File: src/rtl/pcs_am_pkg.sv
// ---------------------------------------------------------------------------
// pcs_am_pkg
// Shared constants and the lock-FSM state encoding for the 100GbE PCS
// alignment-marker (AM) logic. The deskew and AM-removal blocks use it too.
//
// Contents:
//   N_LANES     - number of PCS lanes (legal lane IDs 0..N_LANES-1)
//   NB_LANE_ID  - width of a lane ID
//   AM_PERIOD   - valid blocks from one AM to the next on the same lane
//   MAX_INVALID - consecutive bad AM slots that cause loss of lock
//   am_state_e  - lock FSM states
// ---------------------------------------------------------------------------
package pcs_am_pkg;

    localparam int N_LANES     = 20;
    localparam int NB_LANE_ID  = 5;
    localparam int AM_PERIOD   = 16384;
    localparam int MAX_INVALID = 4;

    typedef enum logic [1:0] {
        FIND_1ST = 2'd0,   // hunting for a first AM
        COUNT_1  = 2'd1,   // one AM seen, waiting for a confirming AM
        LOCKED   = 2'd2    // AM lock held
    } am_state_e;

endpackage

File: src/rtl/am_period_counter.sv
// ---------------------------------------------------------------------------
// am_period_counter
// Position counter for the AM period. It counts valid-block events and wraps
// so that an AM seen at event k puts the next expected AM at event
// k+N_BLOCKS. The deskew logic reuses it.
//
// Ports:
//   i_clock   - block clock
//   i_reset   - asynchronous, active-low reset
//   i_clear   - synchronous clear to pos=0 (has priority over i_event)
//   i_event   - one counted valid block this cycle
//   o_pos     - current position; the next event sees this value
//   o_at_slot - o_pos is N_BLOCKS-1, so the next event is the expected AM slot
// ---------------------------------------------------------------------------
module am_period_counter #(
    parameter int N_BLOCKS = 16384
) (
    input  logic                        i_clock,
    input  logic                        i_reset,
    input  logic                        i_clear,
    input  logic                        i_event,
    output logic [$clog2(N_BLOCKS)-1:0] o_pos,
    output logic                        o_at_slot
);

    localparam int              PW   = $clog2(N_BLOCKS);
    localparam logic [PW-1:0]   LAST = PW'(N_BLOCKS - 1);

    logic [PW-1:0] r_pos;

    // The slot event always reloads to 0, so a realigning AM at the slot
    // and a plain wrap produce the same count.
    always_ff @(posedge i_clock or negedge i_reset) begin
        if (!i_reset) begin
            r_pos <= '0;
        end else if (i_clear) begin
            r_pos <= '0;
        end else if (i_event) begin
            if (r_pos == LAST) begin
                r_pos <= '0;
            end else begin
                r_pos <= r_pos + 1'b1;
            end
        end
    end

    assign o_pos     = r_pos;
    assign o_at_slot = (r_pos == LAST);

endmodule

File: src/rtl/am_lock_fsm.sv
// ---------------------------------------------------------------------------
// am_lock_fsm
// Per-lane RX alignment-marker lock FSM. It takes the per-block hit from the
// lane's AM comparator. It acquires lock after two AMs with the same lane ID
// that are exactly N_BLOCKS valid blocks apart. It flags every expected AM
// slot and drops lock after MAX_INVALID consecutive bad slots.
//
// Qualification: a block counts only when i_enable=1 and i_valid=1 (an
// "event"). i_am_match/i_am_id are ignored on any other cycle. The
// interface has no backpressure.
//
// Ports:
//   i_clock         - block clock
//   i_reset         - asynchronous, active-low reset
//   i_enable        - lane enable; when 0, FSM and counter hold
//   i_valid         - a 66b block is presented this cycle
//   i_restart       - synchronous force to FIND_1ST (no lock-lost pulse)
//   i_am_match      - block matches some AM pattern
//   i_am_id         - lane ID of the matched AM
//   o_am_lock       - AM lock acquired (registered)
//   o_lane_id       - latched lane ID, valid while o_am_lock=1 (registered)
//   o_am_slot       - current event is the expected AM slot (combinational)
//   o_lock_lost     - one-cycle pulse when the bad-slot count drops lock
//   o_invalid_count - consecutive bad-slot count (registered)
//   o_dbg_state     - FSM state, for debug and checkers
//   o_dbg_pos       - period counter position, for debug and checkers
// ---------------------------------------------------------------------------
module am_lock_fsm #(
    parameter int N_BLOCKS    = pcs_am_pkg::AM_PERIOD,
    parameter int N_LANES     = pcs_am_pkg::N_LANES,
    parameter int MAX_INVALID = pcs_am_pkg::MAX_INVALID,
    parameter int NB_LANE_ID  = pcs_am_pkg::NB_LANE_ID
) (
    input  logic                               i_clock,
    input  logic                               i_reset,
    input  logic                               i_enable,
    input  logic                               i_valid,
    input  logic                               i_restart,
    input  logic                               i_am_match,
    input  logic [NB_LANE_ID-1:0]              i_am_id,
    output logic                               o_am_lock,
    output logic [NB_LANE_ID-1:0]              o_lane_id,
    output logic                               o_am_slot,
    output logic                               o_lock_lost,
    output logic [$clog2(MAX_INVALID+1)-1:0]   o_invalid_count,
    output logic [1:0]                         o_dbg_state,
    output logic [$clog2(N_BLOCKS)-1:0]        o_dbg_pos
);

    import pcs_am_pkg::*;

    localparam int PW = $clog2(N_BLOCKS);
    localparam int IW = $clog2(MAX_INVALID + 1);

    am_state_e              r_state,     w_state_nxt;
    logic [NB_LANE_ID-1:0]  r_lane_id,   w_lane_id_nxt;
    logic [IW-1:0]          r_invalid,   w_invalid_nxt;
    logic                   r_lock_lost, w_lock_lost_nxt;

    logic                   w_event;
    logic                   w_hit;
    logic                   w_same_id;
    logic                   w_at_slot;
    logic                   w_slot;
    logic                   w_clear;
    logic [PW-1:0]          w_pos;

    assign w_event   = i_enable & i_valid;
    // IDs at or above N_LANES are treated as no hit; zero-extend so the
    // compare works for any lane-ID width.
    assign w_hit     = i_am_match &
                       ({{(32-NB_LANE_ID){1'b0}}, i_am_id} < 32'(N_LANES));
    assign w_same_id = (i_am_id == r_lane_id);
    assign w_slot    = w_event & w_at_slot & (r_state != FIND_1ST);

    // Only the first AM found in FIND_1ST needs an explicit realign. At a
    // slot the counter wraps to 0 anyway.
    assign w_clear   = i_restart | (w_event & w_hit & (r_state == FIND_1ST));

    am_period_counter #(
        .N_BLOCKS (N_BLOCKS)
    ) u_period (
        .i_clock   (i_clock),
        .i_reset   (i_reset),
        .i_clear   (w_clear),
        .i_event   (w_event),
        .o_pos     (w_pos),
        .o_at_slot (w_at_slot)
    );

    always_ff @(posedge i_clock or negedge i_reset) begin
        if (!i_reset) begin
            r_state     <= FIND_1ST;
            r_lane_id   <= '0;
            r_invalid   <= '0;
            r_lock_lost <= 1'b0;
        end else begin
            r_state     <= w_state_nxt;
            r_lane_id   <= w_lane_id_nxt;
            r_invalid   <= w_invalid_nxt;
            r_lock_lost <= w_lock_lost_nxt;
        end
    end

    always_comb begin
        w_state_nxt     = r_state;
        w_lane_id_nxt   = r_lane_id;
        w_invalid_nxt   = r_invalid;
        w_lock_lost_nxt = 1'b0;

        if (i_restart) begin
            // The lane ID is kept on restart. It only matters once locked again.
            w_state_nxt   = FIND_1ST;
            w_invalid_nxt = '0;
        end else if (w_event) begin
            case (r_state)
                FIND_1ST: begin
                    if (w_hit) begin
                        w_lane_id_nxt = i_am_id;
                        w_state_nxt   = COUNT_1;
                    end
                end
                COUNT_1: begin
                    // Hits away from the slot are ignored.
                    if (w_at_slot) begin
                        if (w_hit && w_same_id) begin
                            w_state_nxt   = LOCKED;
                            w_invalid_nxt = '0;
                        end else if (w_hit) begin
                            // A new ID at the right spacing becomes the
                            // next candidate. The counter has already wrapped.
                            w_lane_id_nxt = i_am_id;
                        end else begin
                            w_state_nxt = FIND_1ST;
                        end
                    end
                end
                LOCKED: begin
                    // Off-slot hits never realign a held lock.
                    if (w_at_slot) begin
                        if (w_hit && w_same_id) begin
                            w_invalid_nxt = '0;
                        end else if (r_invalid == IW'(MAX_INVALID - 1)) begin
                            w_state_nxt     = FIND_1ST;
                            w_invalid_nxt   = '0;
                            w_lock_lost_nxt = 1'b1;
                        end else begin
                            w_invalid_nxt = r_invalid + 1'b1;
                        end
                    end
                end
                default: begin
                    w_state_nxt = FIND_1ST;
                end
            endcase
        end
    end

    assign o_am_lock       = (r_state == LOCKED);
    assign o_lane_id       = r_lane_id;
    assign o_am_slot       = w_slot;
    assign o_lock_lost     = r_lock_lost;
    assign o_invalid_count = r_invalid;
    assign o_dbg_state     = r_state;
    assign o_dbg_pos       = w_pos;

endmodule

File: config.mk
export PLATFORM = ihp-sg13g2
export DESIGN_NAME = am_lock_fsm
export DESIGN_NICKNAME = d
export VERILOG_FILES = /design/src/rtl/pcs_am_pkg.sv /design/src/rtl/am_period_counter.sv /design/src/rtl/am_lock_fsm.sv
export SDC_FILE = /design/constraint.sdc
export NUM_CORES = 1
export LEC_CHECK = 0
export BUFFER_PORTS_ARGS = -buffer_cell sg13g2_buf_2
export CORE_MARGIN = 20
export CORE_UTILIZATION = 48
export DETAILED_ROUTE_END_ITERATION = 10
export GPL_ROUTABILITY_DRIVEN = 0
export PLACE_DENSITY = 0.76
export REMOVE_ABC_BUFFERS = 1
export SETUP_SLACK_MARGIN = 0.5
export SYNTH_ARGS = -nofsm -noshare
export SYNTH_HDL_FRONTEND = slang
export SYNTH_SLANG_ARGS = --single-unit
File: constraint.sdc
create_clock -name i_clock -period 1.6 [get_ports i_clock]
set_clock_uncertainty 0.2 [all_clocks]
set_input_delay 0.08 -clock i_clock [delete_from_list [all_inputs] [get_ports i_clock]]
set_output_delay 0.08 -clock i_clock [all_outputs]
set_load 0.005 [all_outputs]
# --- Yosys cells after proc, flatten, opt, wreduce, memory -nomap -nowiden ---
# Cells that the tools add are included.
totals:
  ff_bits: 25
  inputBits: 11
  out_inout_bits: 27
  word_cells: 71
classes:
  n_addsub: 2
  magnitude_cmp: 1
  n_eq_ne: 14
  n_mux: 31
  n_bitwise: 8
  reduce_logical: 10
op_table:
  columns: ["operator", "n"]
  rows:
  - ["14-bit two-way mux", 3]
  - ["3-bit two-way mux", 7]
  - ["2-bit two-way mux", 9]
  - ["5-bit two-way mux", 3]
  - ["14-bit by 1-bit adder with 14-bit output, second input constant", 1]
  - ["14-bit equality test, second input constant", 1]
  - ["3-bit != test, second input constant", 4]
  - ["5-bit one-hot mux with 2 select lines", 1]
  - ["5-bit AND reduction", 2]
  - ["2-bit nonzero test", 4]
  - ["7-bit AND reduction", 1]
  - ["1-bit AND", 6]
  - ["1-bit two-way mux", 6]
  - ["3-bit by 2-bit != test with 1-bit output, second input constant", 2]
  - ["2-bit one-hot mux with 3 select lines", 1]
  - ["3-bit one-hot mux with 2 select lines", 1]
  - ["5-bit equality test", 1]
  - ["5-bit less-than comparator, second input constant", 1]
  - ["2-bit != test, second input constant", 2]
  - ["4-bit != test, second input constant", 1]
  - ["3-bit by 1-bit adder with 3-bit output, second input constant", 1]
  - ["3-bit by 2-bit equality test with 1-bit output, second input constant", 1]
  - ["3-bit nonzero test", 1]
  - ["2-bit by 1-bit equality test with 1-bit output, second input constant", 1]
  - ["5 further kinds", 5]

# --- Longest topological paths before layout ---
# Gate-level depths: netlist (run 1).
depth:
  word_depth: 8
  mapped_depth: 8
  mapped_depth_nobuf: 7

# --- Cells and area by module ---
# Synthesis (run 1) repeated with hierarchy kept, for this count alone.
unflattened:
  hier_cells: 154
  area_unflattened_um2: 2547.4
modules_own_cells:
  columns: ["module", "instances", "cells_per_inst", "area_per_inst_um2", "seq_area_each_um2"]
  rows:
  - ["am_period_counter", 1, 81, 1373.5, 685.8]
  - ["am_lock_fsm", 1, 73, 1173.9, 538.9]

# --- Worst setup path after synthesis (run 1) ---
# No wires, ideal clock.
synth_timing:
  path_type: "reg2reg"
  startpoint: "reg u_period.r_pos[0], in the netlist u_period.o_pos[0]"
  endpoint: "reg r_lane_id[1], in the netlist o_lane_id[1]"
  setup_time_ps: 118
  arrival_time_ps: 1323
  slack_ps: -41
  path_stages_with_launch: 8
  n_path_buf: 1
  path_cell_list: "dfrbpq_1 > nand4_1 > nor4_2 > nand3_1 > o21ai_1 > nand4_1 > buf_4 > mux2_1"
synth_via:
  elab_chain_len: 3
synth_rtl:
  columns: ["item", "line_no", "source"]
  rows:
  - ["start: declaration", "am_period_counter.sv:29", "logic [PW-1:0] r_pos;"]
  - ["start signal: assignment", "am_period_counter.sv:42", "r_pos <= r_pos + 1'b1;"]
  - ["14-bit equality test", "am_period_counter.sv:48", "assign o_at_slot = (r_pos == LAST);"]
  - ["2-bit != test (no source line)", null, null]
  - ["5-bit AND reduction (no source line)", null, null]
  - ["end signal: assignment", "am_lock_fsm.sv:99", "r_lane_id <= w_lane_id_nxt;"]
  - ["end: declaration", "am_lock_fsm.sv:56", "logic [NB_LANE_ID-1:0] r_lane_id, w_lane_id_nxt;"]
# No other way between the ends.
# A chain may end at the register's enable or synchronous reset.

# --- Final worst setup path (run 1) ---
layout_timing:
  startpoint: "reg u_period.r_pos[11], in the netlist u_period.o_pos[11]"
  endpoint: "reg r_lane_id[4], in the netlist o_lane_id[4]"
# The elaborated chain is that of the path after synthesis.

==> results of run 1 <==
-- layout by cell type (no fill, tap or decap), drive strengths merged, types with 2 or more instances in the layout --
master       instances
nand2               18
mux2                 5
buf                 87
nand3                6
nand4                8
a22oi                3
nor2                17
and2                 3
dfrbpq              25
nor3                 5
dlygate4sd3          7
a21o                 2
inv                 12
nor4                 2
nor2b                5
xnor2                6
a21oi               18
and3                 2
o21ai               21
-- power by group through the flow --
| stage | logic [W] | registers [W] | clock network [W] |
|---|---|---|---|
| 2_1_floorplan | 0.0000898 | 0.000946 | 0 |
| 3_3_place_gp | 0.000180 | 0.000945 | 0 |
| 4_1_cts | 0.000203 | 0.000936 | 0.000265 |
| 5_1_grt | 0.000246 | 0.000941 | 0.000293 |
| 6_report | 0.000226 | 0.000937 | 0.000258 |
| 3_5_place_dp | 0.000186 | 0.000945 | 0 |
-- routing by layer --
| metal | wire length, microns | up-vias |
|---|---|---|
| Metal1 | - | 788 |
| Metal2 | 3410 | 703 |
| Metal3 | 2460 | 69 |
| Metal4 | 357 | 5 |
| Metal5 | 23 | - |
-- sequential cells by signal, summed over array words and instances (netlist names) --
register,flops
o_dbg_state,2
o_lane_id,5
u_period.o_pos,14
o_lock_lost,1
o_invalid_count,3
-- worst max-delay path: cells and delay by family (launching register included) --
kind / cells / cell delay [ns]
DFF: 1 / 0.20
AOI/OAI and AO/OA: 1 / 0.12
muxes: 1 / 0.14
buffers and inverters: 2 / 0.25
and+or+nand+nor: 4 / 0.60
-- final timing paths --
check	start	end	slack, ns	cells after the start
worst min-delay path	i_restart	u_period.o_pos[12]	0.008	4
worst max register to register	u_period.o_pos[11]	o_lane_id[4]	-0.009	8
min in group asynchronous	i_reset	o_lane_id[4]	0.29	2
worst min register to register	o_invalid_count[2]	o_invalid_count[2]	0.09	1
worst max-delay path	u_period.o_pos[11]	o_lane_id[4]	-0.009	8
max in group asynchronous	i_reset	u_period.o_pos[8]	0.59	3
-- layout make-up --
type	instances	share of cell area
clock inverter	3	0.00447
sequential	25	0.339
clock buffer	5	0.0199
timing repair buffer	89	0.257
multi-input combinational	127	0.366
inverter	9	0.0139
-- stage by stage --
stage          hold slack [ns]  instance area, sq um
5_1_grt                 0.0206                  3650
4_1_cts               -0.00107                  3310
6_report               0.00801                  3650
3_3_place_gp            0.0785                  2990
2_1_floorplan          -0.0673                  2510
3_5_place_dp            0.0830                  2990
-- logic make-up (layout without fill, tap and decap cells) --
kind of cell | Yosys count | in the layout
compound gates | 45 | 45
mux | 5 | 5
flops | 25 | 25
simple gates | 71 | 71
buf+inv | 14 | 106
xor+xnor | 6 | 6
-- repair_timing --
action | in CTS | in global routing
pin swaps | 11 | 21
endpoints found under the setup margin | 25 | 26
hold buffers | 7 | 0
hold endpoints to repair | 15 | 0
gates resized for setup | 16 | 43
setup buffers | 8 | 17
==> impl_metrics.xml, run 1 <==
<?xml version="1.0" encoding="UTF-8"?>
<metrics>
  <group name="outcome">
    <metric name="status" unit="">finished, violations left</metric>
    <metric name="failed_checks" unit="">negative setup slack</metric>
  </group>
  <group name="yosys">
    <metric name="synth_xor_area_frac" unit="">0.0341</metric>
    <metric name="ys_warn_count" unit="">1</metric>
    <metric name="simple_gate_share_of_the_synthesized_area" unit="">0.247</metric>
    <metric name="yosys-top-cells-count" unit="">sg13g2_dfrbpq_1, sg13g2_o21ai_1, sg13g2_a21oi_1, sg13g2_nand2_1, sg13g2_nor2_1</metric>
    <metric name="synth_compound_area_frac" unit="">0.167</metric>
    <metric name="mappedNetlistArea" unit="sq um">2550</metric>
    <metric name="synth.largest_area_cell" unit="">sg13g2_dfrbpq_1</metric>
    <metric name="ys_seq_area_frac" unit="">0.480</metric>
    <metric name="synth_cells" unit="">166</metric>
    <metric name="synthMuxAreaShare" unit="">0.0356</metric>
    <metric name="dominant_register_cell_in_the_synthesized_netlist" unit="">sg13g2_dfrbpq_1</metric>
    <metric name="synth_comb_area_leader" unit="">simple AND/OR/NAND/NOR gates</metric>
    <metric name="yosys_register_bits" unit="">25</metric>
    <metric name="synth_cell_types" unit="">26</metric>
    <metric name="yosys_top_cell_area_share" unit="">0.480</metric>
    <metric name="syn_avg_cell_area" unit="sq um">15.4</metric>
    <metric name="synthMostInstantiatedCell" unit="">sg13g2_dfrbpq_1</metric>
    <metric name="ys_top_cells_by_area" unit="">sg13g2_dfrbpq_1, sg13g2_o21ai_1, sg13g2_a21oi_1, sg13g2_nand2_1, sg13g2_nor2_1</metric>
  </group>
  <group name="power">
    <metric name="p_leak" unit="nW">106</metric>
    <metric name="power_frac_comb" unit="">0.159</metric>
    <metric name="power_report.internal_total" unit="W">0.00115</metric>
    <metric name="power.switching" unit="W">0.000269</metric>
    <metric name="max-vdd-ir-drop" unit="V">0.00397</metric>
    <metric name="p_sw_frac" unit="">0.189</metric>
    <metric name="p_seq_frac" unit="">0.659</metric>
    <metric name="total_power" unit="W">0.00142</metric>
    <metric name="power.density" unit="nW/um^2">389</metric>
    <metric name="clock_power_share" unit="">0.182</metric>
  </group>
  <group name="worst_setup_path">
    <metric name="critical-path-top-cell-by-count" unit="">sg13g2_nand4_1</metric>
    <metric name="worst_path_largest_cell_delay" unit="ns">0.20</metric>
    <metric name="critical_path_capture_point_type" unit="">flop</metric>
    <metric name="critical_path_class" unit="">flop to flop</metric>
    <metric name="crit_required" unit="ns">1.48</metric>
    <metric name="worst_ep_arrival_time" unit="ns">1.49</metric>
    <metric name="crit_fanout" unit="">6</metric>
    <metric name="cpMaxStageDelayCell" unit="">sg13g2_dfrbpq_2</metric>
    <metric name="timing.critical_path.from_type" unit="">flop</metric>
    <metric name="path_cells" unit="">nand4_1 &gt; nor4_2 &gt; buf_1 &gt; nand3_1 &gt; o21ai_1 &gt; nand4_1 &gt; buf_4 &gt; mux2_1</metric>
  </group>
  <group name="global_route">
    <metric name="metal2_usage" unit="">0.169</metric>
    <metric name="busiest_layer" unit="">Metal2</metric>
    <metric name="global_route.usage.metal4" unit="">0</metric>
    <metric name="number_of_antenna_violations_at_the_first_check_in_global_routing" unit="">0</metric>
    <metric name="grt_usage" unit="">0.0627</metric>
    <metric name="vias_in_the_first_global_route" unit="">1444</metric>
    <metric name="maximum_number_of_pins_on_one_net_before_global_route_repair" unit="">9</metric>
    <metric name="globalRouteOverflowTotal" unit="">0</metric>
    <metric name="grt.metal3_usage" unit="">0.0914</metric>
    <metric name="wire_length_of_the_first_global_routing_pass" unit="mm">8.78</metric>
  </group>
  <group name="cells_and_area">
    <metric name="finalNetCount" unit="">268</metric>
    <metric name="layout-area-overhead-vs-synth" unit="%">43.2</metric>
    <metric name="fillerInstances" unit="">226</metric>
    <metric name="final-seq-area" unit="sq um">1240</metric>
    <metric name="layout.cells.non_filler" unit="">258</metric>
    <metric name="multi_input_area" unit="sq um">1340</metric>
    <metric name="antennaDiodeCount" unit="">0</metric>
    <metric name="drive_above_1_share" unit="">0.349</metric>
    <metric name="postLayoutCoreUtil" unit="">0.741</metric>
  </group>
  <group name="clocking">
    <metric name="cts_root_cell" unit="">sg13g2_buf_4</metric>
    <metric name="insertion_delay" unit="ns">0.20</metric>
    <metric name="cts.sinks" unit="">25</metric>
    <metric name="cts.path.max_buffers" unit="">2</metric>
    <metric name="clk_pin_slew_worst_paths" unit="ns">0.05</metric>
    <metric name="cts_max_level" unit="">2</metric>
    <metric name="number_of_buffers_added_by_the_clock_tree_synthesis_step" unit="">5</metric>
    <metric name="cts_tree" unit="">built</metric>
  </group>
  <group name="floorplanning">
    <metric name="nWellTaps" unit="">0</metric>
    <metric name="die_area" unit="sq um">12700</metric>
    <metric name="fp-row-count" unit="">18</metric>
    <metric name="num_io_pins" unit="">38</metric>
    <metric name="die_height" unit="microns">113</metric>
    <metric name="chipWidth" unit="microns">113</metric>
    <metric name="core_area" unit="sq um">4930</metric>
    <metric name="initial_core_utilization" unit="">0.517</metric>
  </group>
  <group name="run">
    <metric name="drv_cap" unit="">0</metric>
  </group>
  <group name="detailed_routing">
    <metric name="detailroute.via_count" unit="">1565</metric>
    <metric name="routed_wire_length_per_instance" unit="microns">24.2</metric>
    <metric name="drc" unit="">0</metric>
    <metric name="route.detailed.vias_per_inst" unit="">6.07</metric>
    <metric name="drt.antenna.violating_nets" unit="">0</metric>
    <metric name="first_pass_iters" unit="">4</metric>
    <metric name="dr.first_iter.drc_count" unit="">133</metric>
    <metric name="postRouteWirelength" unit="mm">6.25</metric>
  </group>
  <group name="timing">
    <metric name="post-route-min-period" unit="ns">1.61</metric>
    <metric name="setup_total_negative_slack" unit="ns">-0.0382</metric>
    <metric name="grt_setup_unrepaired" unit="">true</metric>
    <metric name="max_slew.worst_pin.slew" unit="ns">0.352</metric>
    <metric name="setup_viol" unit="">5</metric>
    <metric name="max_fanout_violation_count" unit="">0</metric>
    <metric name="timing_hold_violations_final" unit="">0</metric>
    <metric name="slew_headroom" unit="">0.860</metric>
    <metric name="final.period_utilization" unit="">1.01</metric>
    <metric name="timing.final.max_slew_violations" unit="">0</metric>
    <metric name="worst_slack" unit="ns">-0.00932</metric>
    <metric name="max_clock_freq" unit="MHz">621</metric>
  </group>
  <group name="hold_path">
    <metric name="worst_hold_path_type" unit="">primary input to flop</metric>
  </group>
  <group name="place">
    <metric name="place.detailed.hpwl" unit="mm">4.19</metric>
    <metric name="placed_cells_incl_taps" unit="">218</metric>
    <metric name="placement.io_buffers" unit="">37</metric>
    <metric name="pre_cts_slack" unit="ns">0.0424</metric>
  </group>
</metrics>
Note: power is estimated with default switching activity, not from simulation.
==> inputs of run 2 (changes only) <==
--- a/config.mk
+++ b/config.mk
@@ -15,4 +15,5 @@
 export SETUP_SLACK_MARGIN = 0.5
 export SYNTH_ARGS = -nofsm -noshare
 export SYNTH_HDL_FRONTEND = slang
+export SYNTH_HIERARCHICAL = 1
 export SYNTH_SLANG_ARGS = --single-unit
==> run 2 against run 1 <==
Net effect: the flow now finishes without violations; global-route usage is 0.71 points higher; sequential share of layout area is 2.8 points lower; cell area is 9.4% higher; clock power is 3% higher; via count is 0.64% lower; maximum frequency is 3.7% higher; cell count is 4.3% higher; largest cell class unchanged; largest power group unchanged.
==> impl_metrics.xml, run 2 <==
<?xml version="1.0" encoding="UTF-8"?>
<metrics>
  <group name="timing">
    <metric name="post-route-min-period" unit="ns">1.55</metric>
    <metric name="timing_hold_violations_final" unit="">0</metric>
    <metric name="slew_headroom" unit="">0.893</metric>
    <metric name="max_clock_freq" unit="MHz">644</metric>
    <metric name="setup_viol" unit="">0</metric>
    <metric name="final.period_utilization" unit="">0.970</metric>
    <metric name="whs" unit="ns">0.000129</metric>
    <metric name="max_fanout_violation_count" unit="">0</metric>
    <metric name="timing.final.max_slew_violations" unit="">0</metric>
    <metric name="max_slew.worst_pin.slew" unit="ns">0.267</metric>
    <metric name="grt_setup_unrepaired" unit="">true</metric>
  </group>
  <group name="outcome">
    <metric name="status" unit="">completed</metric>
  </group>
  <group name="yosys">
    <metric name="synth_cells" unit="">154</metric>
    <metric name="simple_gate_share_of_the_synthesized_area" unit="">0.258</metric>
    <metric name="synthMuxAreaShare" unit="">0.0933</metric>
    <metric name="ys_warn_count" unit="">4</metric>
    <metric name="yosys_register_bits" unit="">25</metric>
    <metric name="synth.largest_area_cell" unit="">sg13g2_dfrbpq_1</metric>
    <metric name="yosys_top_cell_area_share" unit="">0.481</metric>
    <metric name="synth_compound_area_frac" unit="">0.0762</metric>
    <metric name="synthMostInstantiatedCell" unit="">sg13g2_dfrbpq_1</metric>
    <metric name="synth_comb_area_leader" unit="">simple AND/OR/NAND/NOR gates</metric>
    <metric name="ys_seq_area_frac" unit="">0.481</metric>
    <metric name="synth_cell_types" unit="">27</metric>
    <metric name="yosys-top-cells-count" unit="">sg13g2_dfrbpq_1, sg13g2_nor2_1, sg13g2_mux2_1, sg13g2_nand2_1, sg13g2_nor2b_1</metric>
    <metric name="syn_avg_cell_area" unit="sq um">16.5</metric>
    <metric name="ys_top_cells_by_area" unit="">sg13g2_dfrbpq_1, sg13g2_mux2_1, sg13g2_nor2_1, sg13g2_xnor2_1, sg13g2_nor2b_1</metric>
    <metric name="synth_xor_area_frac" unit="">0.0570</metric>
    <metric name="mappedNetlistArea" unit="sq um">2550</metric>
    <metric name="dominant_register_cell_in_the_synthesized_netlist" unit="">sg13g2_dfrbpq_1</metric>
  </group>
  <group name="worst_setup_path">
    <metric name="critical_path_buf_inv_count" unit="">1</metric>
    <metric name="cpMaxStageDelayCell" unit="">sg13g2_dfrbpq_2</metric>
    <metric name="critical-path-top-cell-by-count" unit="">sg13g2_nor4_2</metric>
    <metric name="worst_ep_arrival_time" unit="ns">1.44</metric>
    <metric name="crit_fanout" unit="">3</metric>
    <metric name="timing.critical_path.from_type" unit="">flop</metric>
    <metric name="critical_path_capture_point_type" unit="">flop</metric>
    <metric name="critical_path_class" unit="">flop to flop</metric>
    <metric name="path_cells" unit="">nand4_1 &gt; nor4_2 &gt; and3_1 &gt; buf_2 &gt; o21ai_1 &gt; nor4_2 &gt; nor2b_2 &gt; a21o_1</metric>
    <metric name="crit_required" unit="ns">1.49</metric>
    <metric name="cp_top_family" unit="">simple AND/OR/NAND/NOR gates</metric>
    <metric name="worst_path_largest_cell_delay" unit="ns">0.19</metric>
  </group>
  <group name="cells_and_area">
    <metric name="layout-area-overhead-vs-synth" unit="%">56.8</metric>
    <metric name="most-common-layout-cells" unit="">sg13g2_buf_2, sg13g2_buf_1, sg13g2_dfrbpq_1</metric>
    <metric name="design_area" unit="sq um">4000</metric>
    <metric name="fillerInstances" unit="">182</metric>
    <metric name="finalNetCount" unit="">279</metric>
    <metric name="mostFrequentLayoutCell" unit="">sg13g2_buf_2</metric>
    <metric name="largest_register_ff_count" unit="">14</metric>
    <metric name="layout.cells.non_filler" unit="">269</metric>
    <metric name="antennaDiodeCount" unit="">0</metric>
    <metric name="postLayoutCoreUtil" unit="">0.810</metric>
    <metric name="drive_above_1_share" unit="">0.446</metric>
  </group>
  <group name="power">
    <metric name="power.density" unit="nW/um^2">336</metric>
    <metric name="max-vdd-ir-drop" unit="V">0.00269</metric>
    <metric name="p_leak" unit="nW">93.8</metric>
  </group>
  <group name="clocking">
    <metric name="number_of_buffers_added_by_the_clock_tree_synthesis_step" unit="">5</metric>
    <metric name="insertion_delay" unit="ns">0.20</metric>
    <metric name="cts.path.max_buffers" unit="">2</metric>
    <metric name="cts_tree" unit="">built</metric>
    <metric name="cts_root_cell" unit="">sg13g2_buf_4</metric>
    <metric name="clk_pin_slew_worst_paths" unit="ns">0.05</metric>
    <metric name="cts_max_level" unit="">2</metric>
    <metric name="cts.sinks" unit="">25</metric>
  </group>
  <group name="place">
    <metric name="place.detailed.hpwl" unit="mm">4.10</metric>
    <metric name="placement.io_buffers" unit="">37</metric>
    <metric name="placed_cells_incl_taps" unit="">209</metric>
    <metric name="dpl-instance-area" unit="sq um">3010</metric>
  </group>
  <group name="detailed_routing">
    <metric name="drt.antenna.violating_nets" unit="">0</metric>
    <metric name="metal4_length" unit="microns">412</metric>
    <metric name="first_pass_iters" unit="">4</metric>
    <metric name="dr.first_iter.drc_count" unit="">116</metric>
    <metric name="postRouteWirelength" unit="mm">6.55</metric>
    <metric name="route.detailed.vias_per_inst" unit="">5.78</metric>
    <metric name="wl_metal2" unit="mm">3.60</metric>
    <metric name="routed_wire_length_per_instance" unit="microns">24.3</metric>
    <metric name="detailroute.via_count" unit="">1555</metric>
    <metric name="drc" unit="">0</metric>
    <metric name="route.metal3.wl" unit="mm">2.54</metric>
  </group>
  <group name="global_route">
    <metric name="wire_length_of_the_first_global_routing_pass" unit="mm">9.73</metric>
    <metric name="vias_in_the_first_global_route" unit="">1485</metric>
    <metric name="number_of_antenna_violations_at_the_first_check_in_global_routing" unit="">0</metric>
    <metric name="grt_usage" unit="">0.0698</metric>
    <metric name="globalRouteOverflowTotal" unit="">0</metric>
    <metric name="maximum_number_of_pins_on_one_net_before_global_route_repair" unit="">9</metric>
  </group>
  <group name="floorplanning">
    <metric name="nWellTaps" unit="">0</metric>
    <metric name="initial_core_utilization" unit="">0.517</metric>
    <metric name="die_height" unit="microns">113</metric>
    <metric name="die_area" unit="sq um">12700</metric>
    <metric name="fp-row-count" unit="">18</metric>
    <metric name="core_area" unit="sq um">4930</metric>
    <metric name="num_io_pins" unit="">38</metric>
    <metric name="chipWidth" unit="microns">113</metric>
  </group>
  <group name="hold_path">
    <metric name="worst_hold_path_type" unit="">primary input to flop</metric>
  </group>
  <group name="run">
    <metric name="drv_cap" unit="">0</metric>
  </group>
</metrics>
==> run 2: cell count changes in the layout (fill, tap and decap cells not counted), sizes merged, moves of 2 or more <==
| cell | previous run | this run |
|---|---|---|
| nor4 | 2 | 7 |
| nand4 | 8 | 6 |
| nand2 | 18 | 12 |
| xor2 | 0 | 3 |
| mux2 | 5 | 13 |
| a21oi | 18 | 8 |
| buf | 87 | 110 |
| a22oi | 3 | 1 |
| nor2b | 5 | 12 |
| o21ai | 21 | 8 |
| and2 | 3 | 1 |
==> run 2: logic make-up after synthesis <==
family,Yosys count
AOI/OAI and AO/OA,20
xor gates and xnor gates,10
buffers and inverters,13
DFF,25
muxes,13
and+or+nand+nor,73
==> run 2: path summary, 6_finish.rpt <==
kind	start	end	slack [ns]	depth (start not counted)
worst max-delay path	u_period/o_pos[12]	o_invalid_count[1]	0.05	8
worst min-delay path	i_enable	o_dbg_state[1]	0.0001	5
worst max register to register	u_period/o_pos[12]	o_invalid_count[1]	0.05	8
worst min register to register	o_invalid_count[2]	o_lock_lost	0.14	1
max in group asynchronous	i_reset	o_lane_id[1]	0.65	3
min in group asynchronous	i_reset	u_period/o_pos[0]	0.26	2
==> run 2: what timing repair did <==
action	CTS	global route
gates cloned	0	0
resized for setup	43	39
hold endpoints to repair	11	0
setup buffers	32	13
hold buffers	7	0
pin swaps	8	20
setup endpoints to repair	27	27
==> run 2: per-stage QoR <==
step	power, W	setup WS [ns]	TNS [ns]
detailed placement	0.00104	0.00892	0
CTS	0.00132	0.0884	0
global route	0.00139	-0.0259	-0.0717
floorplan	0.000973	0.0197	0
finish	0.00134	0.0480	0
global placement	0.00103	0.0757	0
==> run 2: per-layer routing <==
metal | share of wire | GRT usage | vias to the layer above
Metal3 | 0.39 | 0.0940 | 74
Metal1 | - | - | 784
Metal5 | 0 | 0 | -
Metal2 | 0.55 | 0.196 | 697
Metal4 | 0.063 | 0.00347 | 0
==> run 2: layout make-up <==
class                   count  area [sq um]  share of cell area
clock inverters             3          16.3             0.00409
multi-input cells         116          1430               0.359
clock buffers               5          72.6              0.0182
inverters                   8          45.4              0.0114
repair buffers            112          1190               0.297
flip-flops and latches     25          1240               0.311
==> run 2: worst min-delay path, cell delays in order <==
cell and delay [ns]:
sg13g2_buf_2 0.06, sg13g2_nand2_1 0.07, sg13g2_nor2_2 0.06, sg13g2_nand4_1 0.04, sg13g2_a21oi_1 0.06
==> run 2: power by group <==
| group | internal (W) | switching (W) | total, W |
|---|---|---|---|
| Sequential | 0.000886 | 0.0000200 | 0.000906 |
| Combinational | 0.0000997 | 0.0000724 | 0.000172 |
| Clock | 0.000121 | 0.000144 | 0.000265 |
==> inputs of run 3 (changes only) <==
--- a/config.mk
+++ b/config.mk
@@ -7,10 +7,11 @@
 export LEC_CHECK = 0
 export BUFFER_PORTS_ARGS = -buffer_cell sg13g2_buf_2
 export CORE_MARGIN = 20
-export CORE_UTILIZATION = 48
+export CORE_UTILIZATION = 49
+export CTS_BUF_LIST = sg13g2_buf_8
 export DETAILED_ROUTE_END_ITERATION = 10
 export GPL_ROUTABILITY_DRIVEN = 0
-export PLACE_DENSITY = 0.76
+export PLACE_DENSITY = 0.78
 export REMOVE_ABC_BUFFERS = 1
 export SETUP_SLACK_MARGIN = 0.5
 export SYNTH_ARGS = -nofsm -noshare
==> run 3 against run 2 <==
Net effect: global-route usage down 0.32 points; core utilization decreased by 2.7 points; register-to-register slack better by 0.03 ns.
==> impl_metrics.xml, run 3 (synthesis results as in run 2) <==
<?xml version="1.0" encoding="UTF-8"?>
<metrics>
  <group name="clocking">
    <metric name="clk_pin_slew_worst_paths" unit="ns">0.03</metric>
    <metric name="cts.sinks" unit="">25</metric>
    <metric name="number_of_buffers_added_by_the_clock_tree_synthesis_step" unit="">5</metric>
    <metric name="cts_root_cell" unit="">sg13g2_buf_8</metric>
    <metric name="cts.path.max_buffers" unit="">2</metric>
    <metric name="cts_tree" unit="">built</metric>
    <metric name="insertion_delay" unit="ns">0.14</metric>
    <metric name="cts_max_level" unit="">2</metric>
  </group>
  <group name="hold_path">
    <metric name="worst_hold_path_endpoint" unit="">o_dbg_state[1]</metric>
    <metric name="worst_hold_path_type" unit="">primary input to flop</metric>
    <metric name="hold_path_startpoint" unit="">i_am_match</metric>
    <metric name="whs_path_depth" unit="">5</metric>
  </group>
  <group name="floorplanning">
    <metric name="chipWidth" unit="microns">112</metric>
    <metric name="die_height" unit="microns">112</metric>
    <metric name="die_area" unit="sq um">12600</metric>
    <metric name="initial_core_utilization" unit="">0.523</metric>
    <metric name="core_area" unit="sq um">4870</metric>
    <metric name="nWellTaps" unit="">0</metric>
    <metric name="num_io_pins" unit="">38</metric>
    <metric name="fp-row-count" unit="">18</metric>
  </group>
  <group name="timing">
    <metric name="slew_headroom" unit="">0.889</metric>
    <metric name="grt_setup_unrepaired" unit="">true</metric>
    <metric name="worst_slack" unit="ns">0.0753</metric>
    <metric name="final.period_utilization" unit="">0.953</metric>
    <metric name="timing.final.max_slew_violations" unit="">0</metric>
    <metric name="setup_viol" unit="">0</metric>
    <metric name="post-route-min-period" unit="ns">1.52</metric>
    <metric name="timing_hold_violations_final" unit="">0</metric>
    <metric name="max_slew.worst_pin.slew" unit="ns">0.279</metric>
    <metric name="max_fanout_violation_count" unit="">0</metric>
    <metric name="max_clock_freq" unit="MHz">656</metric>
  </group>
  <group name="place">
    <metric name="place.detailed.hpwl" unit="mm">4.26</metric>
    <metric name="placed_cells_incl_taps" unit="">207</metric>
    <metric name="pre_cts_slack" unit="ns">-0.00126</metric>
    <metric name="placement.io_buffers" unit="">37</metric>
  </group>
  <group name="worst_setup_path">
    <metric name="crit_fanout" unit="">3</metric>
    <metric name="critical_path_class" unit="">flop to flop</metric>
    <metric name="worstReg2RegStart" unit="">u_period/o_pos[9]</metric>
    <metric name="worst_ep_arrival_time" unit="ns">1.35</metric>
    <metric name="worstRegToRegCells" unit="">10</metric>
    <metric name="reg2reg_setup_slack" unit="ns">0.08</metric>
    <metric name="crit_required" unit="ns">1.42</metric>
    <metric name="endpoint_of_the_worst_slack_reg_to_reg_timing_path" unit="">o_invalid_count[0]</metric>
    <metric name="timing.critical_path.from_type" unit="">flop</metric>
    <metric name="critical_path_capture_point_type" unit="">flop</metric>
  </group>
  <group name="cells_and_area">
    <metric name="layout.cells.non_filler" unit="">261</metric>
    <metric name="drive_above_1_share" unit="">0.418</metric>
    <metric name="mostFrequentLayoutCell" unit="">sg13g2_buf_2</metric>
    <metric name="most-common-layout-cells" unit="">sg13g2_buf_2, sg13g2_buf_1, sg13g2_dfrbpq_1</metric>
    <metric name="finalNetCount" unit="">271</metric>
    <metric name="layout-area-overhead-vs-synth" unit="%">49.6</metric>
    <metric name="antennaDiodeCount" unit="">0</metric>
    <metric name="largest_register_ff_count" unit="">14</metric>
  </group>
  <group name="global_route">
    <metric name="vias_in_the_first_global_route" unit="">1437</metric>
    <metric name="number_of_antenna_violations_at_the_first_check_in_global_routing" unit="">0</metric>
    <metric name="globalRouteOverflowTotal" unit="">0</metric>
    <metric name="grt_usage" unit="">0.0665</metric>
    <metric name="wire_length_of_the_first_global_routing_pass" unit="mm">9.24</metric>
    <metric name="maximum_number_of_pins_on_one_net_before_global_route_repair" unit="">9</metric>
  </group>
  <group name="detailed_routing">
    <metric name="postRouteWirelength" unit="mm">6.37</metric>
    <metric name="drt.antenna.violating_nets" unit="">0</metric>
    <metric name="detailroute.via_count" unit="">1523</metric>
    <metric name="first_pass_iters" unit="">4</metric>
    <metric name="drc" unit="">0</metric>
    <metric name="dr.first_iter.drc_count" unit="">144</metric>
    <metric name="routed_wire_length_per_instance" unit="microns">24.4</metric>
    <metric name="route.detailed.vias_per_inst" unit="">5.84</metric>
  </group>
  <group name="run">
    <metric name="drv_cap" unit="">0</metric>
  </group>
  <group name="power">
    <metric name="power.density" unit="nW/um^2">381</metric>
    <metric name="p_leak" unit="nW">96.4</metric>
    <metric name="max-vdd-ir-drop" unit="V">0.00420</metric>
  </group>
  <group name="outcome">
    <metric name="status" unit="">completed</metric>
  </group>
</metrics>
[run 3: cell types whose count changed in the layout (fill, tap and decap cells not counted), moves of 2 or more]
cell            previous run  this run
sg13g2_buf_4               7         4
sg13g2_buf_1              40        36
sg13g2_buf_2              52        54
sg13g2_buf_8              10         8
sg13g2_nor2_1              6         8
sg13g2_nor2b_2             7         4
sg13g2_nor2b_1             5         8
sg13g2_nor2_2             11         9
[run 3: cell type report]
cell class,instances,area (sq um)
fillers,197,1050
flip-flops and latches,25,1240
inverters,8,45.4
clock inverters,3,16.3
clock buffers,5,118
repair buffers,104,994
multi-input cells,116,1400
[run 3: how the worst max path moves through the flow]
| stage | start | end | slack, ns | depth (start not counted) |
|---|---|---|---|---|
| finish | u_period/o_pos[9] | o_invalid_count[0] | 0.08 | 10 |
| global route | u_period/o_pos[9] | o_lane_id[4] | 0.003 | 9 |
| CTS | u_period/o_pos[9] | o_invalid_count[0] | 0.07 | 8 |
| detailed placement | u_period/o_pos[11] | o_invalid_count[0] | -0.001 | 8 |
| global placement | u_period/o_pos[11] | o_invalid_count[0] | 0.09 | 8 |
| floorplan | o_dbg_state[1] | u_period/o_pos[13] | 0.02 | 5 |
[run 3: stage by stage]
step / setup TNS [ns] / instance area, sq um / power (W) / hold WS (ns) / utilization
after global placement: 0 / 2990 / 0.00103 / 0.0328 / 0.614
after floorplan: 0 / 2500 / 0.000973 / -0.0673 / -
after detailed placement: -0.00126 / 2990 / 0.00104 / 0.0372 / 0.614
after global routing: 0 / 3810 / 0.00149 / 0.0778 / 0.783
after CTS: 0 / 3540 / 0.00145 / 0.0363 / 0.727
final: 0 / 3810 / 0.00145 / 0.0528 / 0.783
[run 3: worst max-delay path: stages (launching register included)]
cell             delay (ns)
sg13g2_dfrbpq_1        0.18
sg13g2_nand4_1         0.11
sg13g2_buf_4           0.11
sg13g2_nor4_2          0.10
sg13g2_and3_1          0.17
sg13g2_inv_2           0.05
sg13g2_buf_1           0.10
sg13g2_nor2_2          0.09
sg13g2_a21oi_1         0.08
sg13g2_nor2b_2         0.11
sg13g2_a21o_1          0.11
[run 3: layer usage]
metal	vias to the layer above	GRT usage	routed length (microns)
Metal5	-	0	0
Metal4	0	0.00117	369
Metal3	52	0.0936	2550
Metal2	703	0.184	3450
Metal1	768	-	-
[run 3: repair_timing]
action | 4_1_cts | 5_1_grt
pin swaps | 22 | 18
gates resized for setup | 36 | 24
setup buffers | 16 | 23
endpoints found under the hold margin | 12 | 0
endpoints found under the setup margin | 26 | 26
hold buffers | 7 | 0
[run 3: power breakdown]
part	internal, W	total, W	switching, W
Combinational	0.0000835	0.000152	0.0000683
Sequential	0.000891	0.000911	0.0000200
Clock	0.000236	0.000390	0.000154
